### config.mk
export PLATFORM = ihp-sg13g2
export DESIGN_NAME = grid_line_clear
export DESIGN_NICKNAME = d
export VERILOG_FILES = /design/src/rtl/grid_line_clear.sv
export SDC_FILE = /design/constraint.sdc
export NUM_CORES = 1
export LEC_CHECK = 0
export BUFFER_PORTS_ARGS = -buffer_cell sg13g2_buf_4
export CAP_MARGIN = 20
export CORE_MARGIN = 20
export CORE_UTILIZATION = 60
export DETAILED_ROUTE_END_ITERATION = 10
export GPL_ROUTABILITY_DRIVEN = 0
export HOLD_SLACK_MARGIN = 0.02
export PLACE_DENSITY = 0.93
export SYNTH_ARGS = -nofsm -noshare
export SYNTH_HDL_FRONTEND = slang
export SYNTH_SLANG_ARGS = --single-unit
### constraint.sdc
create_clock -name clk -period 2.3 [get_ports clk]
set_clock_uncertainty 0.2 [all_clocks]
set_input_delay 0 -clock clk [delete_from_list [all_inputs] [get_ports clk]]
set_output_delay 0 -clock clk [all_outputs]
set_load 0.02 [all_outputs]
### src/rtl/grid_line_clear.sv
// Line-clear engine: scans the playfield bottom-up, collapses full rows and zero-fills row 0.
// Latency: one grid cell per cycle in every state, plus one DONE cycle.
// Backpressure: none; start is accepted only in IDLE, and a start while busy is dropped.
module grid_line_clear #(
   parameter int ROWS    = 10,
   parameter int COLS    = 10,
   parameter int COLOR_W = 3,
   parameter int ROW_W   = 4,
   parameter int COL_W   = 4
) (
   input  logic               clk,
   input  logic               reset,
   input  logic               start,
   output logic               busy,
   output logic               done,
   output logic [ROW_W-1:0]   lines_cleared,
   output logic [ROW_W-1:0]   rd_row,
   output logic [COL_W-1:0]   rd_col,
   input  logic [COLOR_W-1:0] rd_data,
   output logic               wr_en,
   output logic [ROW_W-1:0]   wr_row,
   output logic [COL_W-1:0]   wr_col,
   output logic [COLOR_W-1:0] wr_data
);

   localparam logic [ROW_W-1:0] ROW_LAST = ROW_W'(ROWS - 1);
   localparam logic [COL_W-1:0] COL_LAST = COL_W'(COLS - 1);
   localparam logic [ROW_W-1:0] ROW_ONE  = ROW_W'(1);

   typedef enum logic [2:0] {
      IDLE,
      SCAN,
      SHIFT,
      CLEAR_TOP,
      DONE
   } state_t;

   state_t           state, state_nx;
   logic [ROW_W-1:0] r, r_nx;
   logic [ROW_W-1:0] rr, rr_nx;
   logic [COL_W-1:0] c, c_nx;
   logic [ROW_W-1:0] lines, lines_nx;

   assign lines_cleared = lines;

   // State and counter registers; reset abandons any partly shifted grid as-is.
   always_ff @(posedge clk or posedge reset) begin
      if (reset) begin
         state <= IDLE;
         r     <= '0;
         rr    <= '0;
         c     <= '0;
         lines <= '0;
      end else begin
         state <= state_nx;
         r     <= r_nx;
         rr    <= rr_nx;
         c     <= c_nx;
         lines <= lines_nx;
      end
   end

   // Next-state, counter updates and grid port drive, all from the current state.
   always_comb begin
      state_nx = state;
      r_nx     = r;
      rr_nx    = rr;
      c_nx     = c;
      lines_nx = lines;
      busy     = 1'b1;
      done     = 1'b0;
      rd_row   = '0;
      rd_col   = '0;
      wr_en    = 1'b0;
      wr_row   = '0;
      wr_col   = '0;
      wr_data  = '0;
      case (state)
         IDLE: begin
            busy = 1'b0;
            if (start) begin
               state_nx = SCAN;
               r_nx     = ROW_LAST;
               c_nx     = '0;
               lines_nx = '0;
            end
         end
         SCAN: begin
            rd_row = r;
            rd_col = c;
            if (rd_data == '0) begin
               // Any empty cell ends this row early; move up or finish at the top.
               if (r == '0) begin
                  state_nx = DONE;
               end else begin
                  r_nx = r - ROW_ONE;
                  c_nx = '0;
               end
            end else if (c != COL_LAST) begin
               c_nx = c + 1'b1;
            end else begin
               lines_nx = lines + 1'b1;
               c_nx     = '0;
               if (r == '0) begin
                  state_nx = CLEAR_TOP;
               end else begin
                  state_nx = SHIFT;
                  rr_nx    = r;
               end
            end
         end
         SHIFT: begin
            // Copy row rr-1 into row rr through the combinational read port.
            rd_row  = rr - ROW_ONE;
            rd_col  = c;
            wr_en   = 1'b1;
            wr_row  = rr;
            wr_col  = c;
            wr_data = rd_data;
            if (c != COL_LAST) begin
               c_nx = c + 1'b1;
            end else begin
               c_nx = '0;
               if (rr == ROW_ONE) state_nx = CLEAR_TOP;
               else               rr_nx    = rr - ROW_ONE;
            end
         end
         CLEAR_TOP: begin
            wr_en  = 1'b1;
            wr_col = c;
            if (c != COL_LAST) begin
               c_nx = c + 1'b1;
            end else begin
               // Same r: the row just shifted into it may itself be full.
               c_nx     = '0;
               state_nx = SCAN;
            end
         end
         DONE: begin
            done     = 1'b1;
            state_nx = IDLE;
         end
         default: state_nx = IDLE;
      endcase
   end

endmodule

# ---- After elaboration in Yosys (flattened, before gate mapping)
# Index checks and enable logic that the tools add are counted.
dict set report word_totals {
  ff_bits 19
  wordCells 75
}
dict set report classes {
  n_reduce_logical 13
  n_addsub 4
  n_eq_ne 18
  mux 35
}
# op n
set op_table {}
lappend op_table {{4-bit two-way mux} 17}
lappend op_table {{4-bit one-hot mux with 2 select lines} 4}
lappend op_table {{3-bit two-way mux} 8}
lappend op_table {{2-bit != test, second input constant} 9}
lappend op_table {{3-bit one-hot mux with 4 select lines} 1}
lappend op_table {{4-bit one-hot mux with 3 select lines} 1}
lappend op_table {{6-bit AND reduction} 2}
lappend op_table {{3-bit != test, second input constant} 3}
lappend op_table {{4-bit by 1-bit adder with 4-bit output, second input constant} 2}
lappend op_table {{4-bit AND reduction} 2}
lappend op_table {{4-bit by 1-bit subtractor with 4-bit output, second input constant} 2}
lappend op_table {{3-bit by 2-bit equality test with 1-bit output, second input constant} 2}
lappend op_table {{3-bit logical NOT} 2}
lappend op_table {{4-bit by 1-bit equality test with 1-bit output, second input constant} 1}
lappend op_table {{4-bit logical NOT} 1}
lappend op_table {{1-bit two-way mux} 4}
lappend op_table {{4-bit != test, second input constant} 1}
lappend op_table {{2-bit nonzero test} 2}
lappend op_table {{2-bit OR reduction} 2}
lappend op_table {{3-bit by 1-bit equality test with 1-bit output, second input constant} 1}
lappend op_table {{3-bit equality test, second input constant} 1}
lappend op_table {{3-bit AND reduction} 1}
lappend op_table {{3-bit nonzero test} 1}

# ---- Longest topological paths before layout
# Gate-level depths: netlist of the first run.
dict set report depth {
  ltp_word 5
  depth_mapped 7
  mapped_depth_nobuf 5
}

# ---- Worst setup path before layout of the first run
# No wires, ideal clock.
dict set report synth_path {
  path_kind {register -> register}
  startpoint {reg state[1]}
  endpoint {reg rr[1]}
  slack_ns 0.909
  period_less_slack_ns 1.391
  arrival_time_ns 1.064
  path_stages_with_launch 7
  required_time_ns 1.973
  cell_sequence {dfrbpq_1 -> buf_16 -> nor2b_2 -> nor2b_2 -> a22oi_1 -> or3_1 -> a22oi_1}
}
dict set report synth_via {
  elab_chain_cells 3
  word_cells_on_any_way 10
  cone_classes {eq/ne (7); mux (1); reduce/logical (2)}
}
# item line
set synth_rtl {}
lappend synth_rtl {{start: declaration} 38} ;# state_t state, state_nx;
lappend synth_rtl {{start signal: assignment} 55} ;# state <= state_nx;
lappend synth_rtl {{3-bit by 2-bit equality test with 1-bit output / 3-bit by 1-bit equality test with 1-bit output (equally long branches)} 78} ;# case (state)
lappend synth_rtl {{2-bit != test (no source line) / 2-bit nonzero test (equally long branches)} -}
lappend synth_rtl {{6-bit AND reduction (no source line)} -}
lappend synth_rtl {{end signal: assignment} 57} ;# rr <= rr_nx;
lappend synth_rtl {{end: declaration} 40} ;# logic [ROW_W-1:0] rr, rr_nx;
# Several ways; a longest one is shown, not always the timed one.
# A chain may end at the register's enable or synchronous reset.

# ---- Worst setup path in the final report of the first run
dict set report layout_path {
  startpoint {in rd_data[2]}
  endpoint {reg c[2]}
}
dict set report layout_via {
  elab_chain_cells 3
  word_cells_on_any_way 5
  cone_classes {eq/ne (1); mux (2); reduce/logical (2)}
}
# item line
set layout_rtl {}
lappend layout_rtl {{start: declaration} 19} ;# input logic [COLOR_W-1:0] rd_data,
lappend layout_rtl {{3-bit logical NOT (*)} 91} ;# if (rd_data == '0) begin
lappend layout_rtl {{3-bit != test (no source line) / 4-bit two-way mux (equally long branches)} -}
lappend layout_rtl {{3-bit AND reduction (no source line) / 4-bit one-hot mux with 3 select lines (equally long branches)} -}
lappend layout_rtl {{end signal: assignment} 58} ;# c <= c_nx;
lappend layout_rtl {{end: declaration} 41} ;# logic [COL_W-1:0] c, c_nx;
# Mark *: on every way between the ends. The rest lies on a longest branch, timed or not.

==> key figures, run 1 <==
Outcome
  – Status: completed

GRT
  – Largest net degree at the start of global routing: 9
  – Global Route Usage Sum: 7.29%
  – Vias in the first global route: 1404
  – Remaining Overflow, GRT: 0
  – First-pass GRT wire length: approximately 9000 um
  – Initial antenna violation count: 0

Power
  – Sw frac: around two fifths
  – Psw: between 0.6 and 0.7 mW
  – Seq pwr share: 42.4%
  – Worst vdd ir: 0.00777 V
  – Combinational Power Share: approximately half
  – Leak pwr: roughly 73 nW
  – Clock power share: approximately 6.5%
  – Cell Pwr Density: 576 mW/mm2
  – Pint: between 1 and 1.5 mW
  – Final total power: between 1.5 and 2 mW

Worst setup path
  – Slowest-stage cell, CP: dlygate4sd3_1
  – Worst path arrival time: ~1.6 ns
  – CP Max Fanout: 5
  – Most frequent CP cell: dlygate4sd3_1
  – Reg2reg path depth: 7
  – Critical Path Max Stage Delay: approximately 0.45 ns
  – Reg2Reg Setup Slack: 0.74 ns
  – CP Buf/Inv Count: 3
  – CP Data Required Time: between 2 and 2.5 ns
  – Reg-to-reg endpoint: rr[2]
  – Worst reg2reg startpoint: state[2]
  – Setup crit end kind: flip-flop
  – Crit start category: input pin
  – Critical path depth: 8
  – Crit-path leading delay family: buffers and inverters
  – Critical setup path kind: input pin to flip-flop
  – CP Cell Sequence: dlygate4sd3_1, buf_4, nor3_2, dlygate4sd3_1, nand4_1, nand2_2, nor2_1, nor4_1

Floorplan
  – # rows: 16
  – Die ar.: around 0.011 mm2
  – Die X: between 100 and 150 um
  – Die Ht: around 100 um
  – Core Area: between 0.003 and 0.004 mm2
  – Tapcells: 0
  – IO Count: 32
  – Starting Density: 64.4%

Routing
  – Average routed wire per standard cell: roughly 25 um
  – Detailed Route Iter0 Violations: 131
  – Final ANT Viol Nets: 0
  – Vias per inst: 6.46
  – Via count: approximately 1400
  – Pre-antenna DRT Iters: 4
  – DRC: 0
  – Total wire length: 5540 um

STA
  – Maximum clock rate: 0.555 GHz
  – Min Tclk post-route: 1.80 ns
  – RSZ-0062 raised after global routing: false
  – Final hold vios: 0
  – Final setup fails: 0
  – Slew Limit Fails: 0
  – Slew @ Worst Pin: approximately 0.33 ns
  – Post-route setup TNS: 0 ns
  – Slew headroom: a little under 90%
  – Max-fanout violation count: 0
  – Tcrit/Tclk final: between 70% and 80%

Yosys
  – Post-Syn Nets: between 150 and 200
  – Cell Area, Synth: between 0.002 and 0.003 mm2
  – Post-Syn Instances: roughly 180
  – Register bit count reported by yosys: 19
  – Mean Syn Cell Area: roughly 14 um2
  – Synth warn: 1
  – Cell taking the most area after synthesis: dfrbpq_1
  – Register area share after synthesis: 37.2%
  – Area contributors post-synth: dfrbpq_1 37%, and2_1 5.4%, o21ai_1 5.1%
  – Top-area cell type share of the netlist area: 37.2%
  – Unique masters post-synth: 35

Final layout
  – Share of cells above drive strength 1: between 20% and 30%
  – Commonest cells after routing, fill and taps aside: 31 x buf_4, 19 x inv_1, 19 x dfrbpq_1
  – Most common cell after layout, fill and taps aside: buf_4
  – Diode count: 0
  – Layout area overhead: 22.0%
  – Final Net Count: 230

Clock network
  – Clock transition at path regs: about 0.06 ns
  – Clock Sinks: 19
  – TritonCTS clock tree: built
  – Post-CTS Setup Inserts: 0
  – Root Buffer: buf_2
  – Longest Clk Path Bufs: 2
  – H-Tree Level Count: 2
  – CTS Buf Count: 5
  – # resized after CTS: 0
  – Worst skew pair latency: 0.19 ns

Hold path
  – Hold endpoint: r[1]
  – Min-Delay Path Depth: 2
  – Hold crit path type: flip-flop to flip-flop
  – Min-delay src: state[0]

Run
  – Max Cap Violations: 0

Placement
  – Hpwl dp: around 4400 um
  – # port buffers: 31
-- metal layers --
| metal | share of wire, % | GRT usage [%] | up-vias | routed length (um) |
|---|---|---|---|---|
| Metal1 | - | - | 718 | - |
| Metal2 | 51 | 19.5 | 634 | 2810 |
| Metal3 | 42 | 10.9 | 86 | 2310 |
| Metal4 | 7.5 | 0 | 2 | 414 |
| Metal5 | 0.036 | 0 | - | 2 |
-- tightest hold or removal path, stage by stage, from the launching register on --
cell	delay, ns
dfrbpq_1	0.22
a22oi_1	0.08
inv_1	0.04
-- worst max-delay path by stage --
| stage | startpoint | endpoint | slack, ns |
|---|---|---|---|
| 6_report | rd_data[2] | c[2] | 0.50 |
| 5_1_grt | rd_data[2] | c[2] | 0.38 |
| 4_1_cts | rd_data[2] | c[2] | 0.51 |
| 3_5_place_dp | state[2] | rr[2] | 0.82 |
| 3_3_place_gp | state[2] | rr[1] | 0.87 |
| 2_1_floorplan | state[1] | rr[1] | 0.91 |
-- power by group through the flow --
stage | Clock, mW | Combinational (mW) | Sequential (mW)
after CTS | 0.117 | 0.898 | 0.746
after global placement | 0 | 0.853 | 0.743
after detailed placement | 0 | 0.885 | 0.753
after floorplan | 0 | 0.610 | 0.732
after global routing | 0.126 | 0.973 | 0.765
final | 0.115 | 0.899 | 0.747
-- sequential cells by signal, indices dropped and copies added, names as in the netlist --
register / count
c: 4
lines_cleared: 4
r: 4
rr: 4
state: 3
-- synth_stat cells (all sizes together) --
library cell	n
nor2b	4
a22oi	11
and2	15
buf	6
o21ai	14
a21o	3
nor4	4
xor2	1
or2	3
nand3b	1
or3	2
nand2b	8
inv	18
nor2	18
nor3	8
xnor2	3
or4	1
a221oi	1
nand2	7
mux2	5
dfrbpq	19
and3	1
nand4	5
a21oi	6
nand3	13
-- area by class of cell --
class | instances | area [um2]
fillers | 174 | 833
repair buffers | 46 | 613
clock inverters | 1 | 5.44
inverters | 18 | 98.0
multi-input cells | 134 | 1360
clock buffers | 5 | 45.4
flip-flops and latches | 19 | 931
-- per-stage QoR --
stage | util, % | hold WS [ns] | std cells | area [um2] | setup WS, ns
2_1_floorplan | - | -0.104 | 177 | 2510 | 0.909
3_3_place_gp | 74.8 | -0.0109 | 211 | 2910 | 0.867
3_5_place_dp | 74.8 | -0.00994 | 211 | 2910 | 0.820
4_1_cts | 78.6 | 0.156 | 223 | 3060 | 0.514
5_1_grt | 78.6 | 0.172 | 223 | 3060 | 0.381
6_report | 78.6 | 0.159 | 223 | 3060 | 0.500
-- cells by family (layout without fill, tap and decap cells) --
logic type | count (synthesis) | count (layout) | share of synthesized area, %
muxes | 5 | 5 | 3.62
AOI/OAI and AO/OA | 35 | 35 | 14.1
and+or+nand+nor | 90 | 90 | 34.4
buffers and inverters | 24 | 70 | 8.40
DFF | 19 | 19 | 37.2
xor gates and xnor gates | 4 | 4 | 2.32
-- repair_timing --
| item | in CTS | in global routing |
|---|---|---|
| endpoints found under the setup margin | 0 | 0 |
| hold buffers | 6 | 0 |
| endpoints found under the hold margin | 14 | 0 |
(Power assumes the default switching activity.)
==> inputs of run 2 (changes only) <==
CORE_UTILIZATION = 50   (was 60)
PLACE_DENSITY = 0.83   (was 0.93)
clock period = 1.5 ns   (was 2.3 ns; I/O delays follow)
==> run 2 against run 1 <==
  * Critical path depth decreased by 1
  * Die area is 12% higher
  * Clock power rose by 110%
  * Global-route usage decreased by 0.61 points
  * Critical endpoint is now rr[0]
  * Largest cell class unchanged
==> key figures, run 2 (same netlist as run 1, synthesis figures left out) <==
Floorplan
  – Starting Density: 52.2% (was 64.4%)
  – # rows: 18 (was 16)
  – Tapcells: 0 (unchanged)
  – Die X: 111 um (was 105 um)
  – Die ar.: 0.0123 mm2 (was 0.0109 mm2)
  – Die Ht: 111 um (was 105 um)
  – Core Area: 0.00480 mm2 (was 0.00389 mm2)
  – IO Count: 32 (unchanged)

Placement
  – Placed standard-cell area: 0.00295 mm2 (was 0.00291 mm2)
  – Dpl cells: 217 (was 211)
  – # port buffers: 31 (unchanged)
  – Setup slack after placement: 0.0813 ns (was 0.820 ns)
  – Hpwl dp: 4680 um (was 4390 um)

Final layout
  – Final non-filler cell total: 237 (was 223)
  – Most common cell after layout, fill and taps aside: buf_4 (unchanged)
  – Fin area: 0.00318 mm2 (was 0.00306 mm2)
  – Final Net Count: 244 (was 230)
  – Share of cells above drive strength 1: 20.3% (was 20.6%)
  – Register area: 931 um2 (unchanged)
  – Multi-input gate area: 0.00136 mm2 (unchanged)
  – Layout area overhead: 26.9% (was 22.0%)
  – Diode count: 0 (unchanged)
  – Commonest cells after routing, fill and taps aside: 36 x buf_4, 22 x buf_1, 19 x inv_1, 19 x dfrbpq_1, 16 x nor2_1 (was 31 x buf_4, 19 x inv_1, 19 x dfrbpq_1)
  – FILL cells: 244 (was 174)

GRT
  – Remaining Overflow, GRT: 0 (unchanged)
  – Gr busiest metal: Metal2 (unchanged)
  – Vias in the first global route: 1440 (was 1404)
  – Routing usage on Metal4: 0.356% (was 0%)
  – Global routing usage on Metal3: 8.74% (was 10.9%)
  – First-pass GRT wire length: 9220 um (was 8830 um)
  – Global Route Usage Sum: 6.68% (was 7.29%)
  – Metal2 GRT Util: 19.1% (was 19.5%)
  – Initial antenna violation count: 0 (unchanged)
  – Largest net degree at the start of global routing: 9 (unchanged)

STA
  – Final WS setup: 0.0544 ns (was 0.500 ns)
  – Max-fanout violation count: 0 (unchanged)
  – Min Tclk post-route: ~1.4 ns
  – Post-route setup TNS: 0 ns (unchanged)
  – Final setup fails: 0 (unchanged)
  – Maximum clock rate: slightly below 0.7 GHz
  – Slew @ Worst Pin: 0.272 ns (was 0.327 ns)
  – Slew Limit Fails: 0 (unchanged)
  – Slew headroom: 89.1% (was 87.0%)
  – Final hold vios: 0 (unchanged)
  – Tcrit/Tclk final: between 90% and 100%

Clock network
  – Worst skew pair latency: 0.19 ns (about the same)
  – CTS Buf Count: 5 (unchanged)
  – TritonCTS clock tree: built (unchanged)
  – Longest Clk Path Bufs: 2 (unchanged)
  – Root Buffer: buf_4 (was buf_2)
  – Clock transition at path regs: 0.05 ns (was 0.06 ns)
  – Clock Sinks: 19 (unchanged)
  – H-Tree Level Count: 2 (unchanged)

Power
  – Psw: 1.08 mW (was 0.679 mW)
  – Seq pwr share: 41.2% (was 42.4%)
  – Clock power share: 8.4% (was 6.5%)
  – Final total power: 2.83 mW (was 1.76 mW)
  – Sw frac: 38.0% (was 38.6%)
  – Combinational Power Share: 50.4% (was 51.1%)
  – Cell Pwr Density: 890 mW/mm2 (was 576 mW/mm2)
  – Pint: 1.76 mW (was 1.08 mW)
  – Worst vdd ir: 0.00638 V (was 0.00777 V)
  – Leak pwr: 123 nW (was 72.8 nW)

Routing
  – Total wire length: 5870 um (was 5540 um)
  – Final ANT Viol Nets: 0 (unchanged)
  – Pre-antenna DRT Iters: 4 (unchanged)
  – Detailed Route Iter0 Violations: 136 (was 131)
  – DRC: 0 (unchanged)
  – Average routed wire per standard cell: 24.7 um (was 24.8 um)
  – Via count: 1544 (was 1440)
  – Vias per inst: 6.51 (was 6.46)

Hold path
  – Min-Delay Path Depth: 3 (was 2)
  – Hold crit path type: input pin to primary output (was flip-flop to flip-flop)

Worst setup path
  – Slowest-stage cell, CP: dfrbpq_1 (was dlygate4sd3_1)
  – CP Cell Sequence: nor2b_2, buf_1, nand2b_2, o21ai_1, buf_2, nand4_1, nand3_1 (was dlygate4sd3_1, buf_4, nor3_2, dlygate4sd3_1, nand4_1, nand2_2, nor2_1, nor4_1)
  – CP Data Required Time: 1.37 ns (was 2.14 ns)
  – Critical Path Max Stage Delay: 0.25 ns (was 0.45 ns)
  – Critical setup path kind: flip-flop to flip-flop (was input pin to flip-flop)
  – Reg2reg path depth: 7 (unchanged)
  – Worst path arrival time: 1.31 ns (was 1.64 ns)
  – CP Max Fanout: 7 (was 5)
  – Reg2Reg Setup Slack: 0.05 ns (was 0.74 ns)
  – Crit start category: flip-flop (was input pin)
  – Setup crit end kind: flip-flop (unchanged)

Run
  – Max Cap Violations: 0 (unchanged)

Outcome
  – Status: completed (unchanged)
-- run 2: stage by stage --
step / utilization (%) / hold WS, ns
floorplan: - / -0.104
global route: 66.2 / 0.0264
finish: 66.2 / 0.00986
global placement: 61.5 / -0.00195
detailed placement: 61.5 / -0.00387
CTS: 64.8 / 0.0128
-- run 2: path summary, 6_finish.rpt --
path                                  from    endpoint
worst max-delay path              state[1]       rr[0]
worst min-delay path            rd_data[2]  wr_data[2]
worst max register to register    state[1]       rr[0]
worst min register to register        c[2]        c[2]
max in group asynchronous            reset    state[0]
min in group asynchronous            reset        c[3]
-- run 2: what timing repair did --
action	4_1_cts	5_1_grt
hold buffers	5	0
endpoints found under the hold margin	13	0
setup buffers	0	9
gates resized for setup	0	2
setup endpoints to repair	0	8
-- run 2: critical path, delay by kind of cell, from the launching register on --
family	cells	cell delay, ns
AO/OA/AOI/OAI	1	0.13
buffers and inverters	2	0.26
flip-flops	1	0.25
AND/OR/NAND/NOR	4	0.47
-- run 2: metal layers --
| metal | share of wire [%] | wire length (um) | vias to the layer above |
|---|---|---|---|
| Metal1 | - | - | 745 |
| Metal2 | 54 | 3180 | 699 |
| Metal3 | 39 | 2280 | 98 |
| Metal4 | 6.8 | 400 | 2 |
| Metal5 | 0.14 | 8 | - |
-- run 2: layout make-up --
cell class | instances | area share [%]
flip-flops and latches | 19 | 29.3
clock buffers | 5 | 2.28
repair buffers | 60 | 22.3
inverters | 18 | 3.08
clock inverters | 1 | 0.171
multi-input cells | 134 | 42.9
-- run 2: power by group through the flow --
stage	Clock [mW]	Sequential (mW)	Combinational (mW)
finish	0.237	1.17	1.43
global route	0.255	1.19	1.55
CTS	0.242	1.16	1.40
detailed placement	0	1.17	1.38
global placement	0	1.15	1.33
floorplan	0	1.12	0.936
==> inputs of run 3 (changes only) <==
REMOVE_ABC_BUFFERS = 1   (was default)
==> run 3 against run 2 <==
  * Power shrank 1.4%
  * Routed wire length shrank 4.6%
  * Sequential power is essentially flat
  * Utilization shrank 0.79 points
  * Cell count shrank 2.5%
  * Non-clock buffer count shrank 6
  * Sequential cell count is the same
  * First-iteration DRC count grew 14%
  * Via count shrank 2.7%
  * Highest routed layer is now Metal4
==> key figures, run 3 (same netlist as run 1, synthesis figures left out) <==
Routing
  – Average routed wire per standard cell: 24.2 um (was 24.7 um)
  – Total wire length: 5590 um (was 5870 um)
  – Final ANT Viol Nets: 0 (unchanged)
  – Vias per inst: 6.51 (about the same)
  – DRC: 0 (unchanged)
  – WL Metal2: 2940 um (was 3180 um)
  – Metal4 WL post-DR: 336 um (was 400 um)
  – Metal3 Routed Length: 2310 um (was 2280 um)
  – Via count: 1503 (was 1544)
  – Detailed Route Iter0 Violations: 155 (was 136)
  – Pre-antenna DRT Iters: 4 (unchanged)

Worst setup path
  – CP Buf/Inv Count: 4 (was 2)
  – Slowest-stage cell, CP: dfrbpq_1 (unchanged)
  – Critical Path Max Stage Delay: 0.23 ns (was 0.25 ns)
  – Crit start category: flip-flop (unchanged)
  – Crit-path leading delay family: buffers and inverters (was simple AND/OR/NAND/NOR gates)
  – Reg2reg path depth: 5 (was 7)
  – Most frequent CP cell: nor2b_2
  – CP Max Fanout: 8 (was 7)
  – Setup crit end kind: primary output (was flip-flop)
  – Reg-to-reg endpoint: rr[0] (unchanged)
  – Reg2Reg Setup Slack: 0.11 ns (was 0.05 ns)
  – Worst reg2reg startpoint: rr[0] (was state[1])
  – CP Data Required Time: 1.30 ns (was 1.37 ns)
  – CP Cell Sequence: nor2b_2, nor2b_2, buf_2, buf_1, a22oi_1, inv_1, buf_4 (was nor2b_2, buf_1, nand2b_2, o21ai_1, buf_2, nand4_1, nand3_1)
  – Worst path arrival time: 1.20 ns (was 1.31 ns)
  – Critical setup path kind: flip-flop to primary output (was flip-flop to flip-flop)

GRT
  – Remaining Overflow, GRT: 0 (unchanged)
  – Largest net degree at the start of global routing: 9 (unchanged)
  – First-pass GRT wire length: 8910 um (was 9220 um)
  – Initial antenna violation count: 0 (unchanged)
  – Vias in the first global route: 1430 (was 1440)
  – Global Route Usage Sum: 6.48% (was 6.68%)

Final layout
  – Util after Layout: 65.4% (was 66.2%)
  – Layout area overhead: 25.3% (was 26.9%)
  – Diode count: 0 (unchanged)
  – Final Net Count: 238 (was 244)
  – Most common cell after layout, fill and taps aside: buf_4 (unchanged)
  – FILL cells: 250 (was 244)
  – Share of cells above drive strength 1: 21.6% (was 20.3%)
  – Commonest cells after routing, fill and taps aside: 36 x buf_4, 19 x inv_1, 19 x dfrbpq_1 (was 36 x buf_4, 22 x buf_1, 19 x inv_1, 19 x dfrbpq_1, 16 x nor2_1)
  – Register area: 931 um2 (unchanged)
  – Multi-input gate area: 0.00136 mm2 (unchanged)

Placement
  – Hpwl dp: 4370 um (was 4680 um)
  – # port buffers: 31 (unchanged)

Hold path
  – Hold endpoint: state[0] (was wr_data[2])
  – Min-Delay Path Depth: 1 (was 3)
  – Hold crit path type: flip-flop to flip-flop (was input pin to primary output)
  – Min-delay src: state[1] (was rd_data[2])

STA
  – Max-fanout violation count: 0 (unchanged)
  – Slew headroom: 89.3% (was 89.1%)
  – Final hold vios: 0 (unchanged)
  – Maximum clock rate: 0.715 GHz (was 0.692 GHz)
  – RSZ-0062 raised after global routing: false
  – Min Tclk post-route: 1.40 ns (was 1.45 ns)
  – Tcrit/Tclk final: 93.3% (was 96.4%)
  – Slew @ Worst Pin: 0.267 ns (was 0.272 ns)
  – Slew Limit Fails: 0 (unchanged)
  – Final setup fails: 0 (unchanged)

Floorplan
  – Die X: 111 um (unchanged)
  – IO Count: 32 (unchanged)
  – Tapcells: 0 (unchanged)
  – # rows: 18 (unchanged)
  – Die Ht: 111 um (unchanged)
  – Die ar.: 0.0123 mm2 (unchanged)
  – Core Area: 0.00480 mm2 (unchanged)
  – Starting Density: 52.2% (unchanged)

Clock network
  – Clock Sinks: 19 (unchanged)
  – TritonCTS clock tree: built (unchanged)
  – Worst skew pair latency: 0.19 ns (about the same)
  – H-Tree Level Count: 2 (unchanged)
  – Clock transition at path regs: 0.04 ns (was 0.05 ns)
  – Root Buffer: buf_4 (unchanged)
  – CTS Buf Count: 5 (unchanged)
  – Longest Clk Path Bufs: 2 (unchanged)

Run
  – Max Cap Violations: 0 (unchanged)

Power
  – Final total power: 2.79 mW (was 2.83 mW)
  – Cell Pwr Density: 889 mW/mm2 (was 890 mW/mm2)
  – Worst vdd ir: 0.00664 V (was 0.00638 V)
  – Leak pwr: 126 nW (was 123 nW)

Outcome
  – Status: completed (unchanged)
run 3: changes by cell type in the layout (fill, tap and decap cells not counted), sizes merged:
cell         delta
buf             -6
dlygate4sd2     -1
dlygate4sd3     +1
run 3: layer usage:
| metal | share of wire (%) | global-route usage [%] |
|---|---|---|
| Metal3 | 41 | 8.83 |
| Metal5 | 0 | 0 |
| Metal2 | 53 | 18.2 |
| Metal4 | 6.0 | 0.158 |
run 3: final cells by class:
type,count,area share [%]
multi-input cells,134,43.4
flip-flops and latches,19,29.6
repair buffers,54,21.3
inverters,18,3.12
clock buffers,5,2.31
clock inverters,1,0.173
run 3: what timing repair did:
item,CTS,global route
hold buffers,5,0
hold endpoints to repair,18,0
gates resized for setup,0,2
setup buffers,1,2
pin swaps,0,1
endpoints found under the setup margin,6,7
run 3: report_power, final:
| group | switching [mW] | total (mW) | internal, mW |
|---|---|---|---|
| sequential | 0.190 | 1.15 | 0.962 |
| clock | 0.112 | 0.237 | 0.124 |
| combinational | 0.747 | 1.40 | 0.656 |
| total | 1.05 | 2.79 | 1.74 |
run 3: worst max path at each step:
stage                        start                to  slack [ns]  cells after the start
final                     state[1]         rd_row[3]        0.10                      7
after global routing         rr[0]             rr[0]       0.008                      5
after CTS                 state[1]         rd_row[2]        0.05                      7
after detailed placement  state[1]             rr[3]        0.08                      7
after global placement        c[1]  lines_cleared[3]        0.17                      5
after floorplan           state[1]             rr[1]      -0.007                      5
run 3: per-stage QoR:
stage | hold slack, ns | TNS (ns) | instance area [um2] | worst slack [ns] | std cells
final | 0.156 | 0 | 3140 | 0.101 | 231
after global routing | 0.183 | 0 | 3140 | 0.00846 | 231
after CTS | 0.158 | 0 | 3120 | 0.0454 | 229
after detailed placement | -0.00177 | 0 | 2950 | 0.0832 | 217
after global placement | -0.0139 | 0 | 2950 | 0.168 | 217
after floorplan | -0.104 | -0.00709 | 2390 | -0.00709 | 171
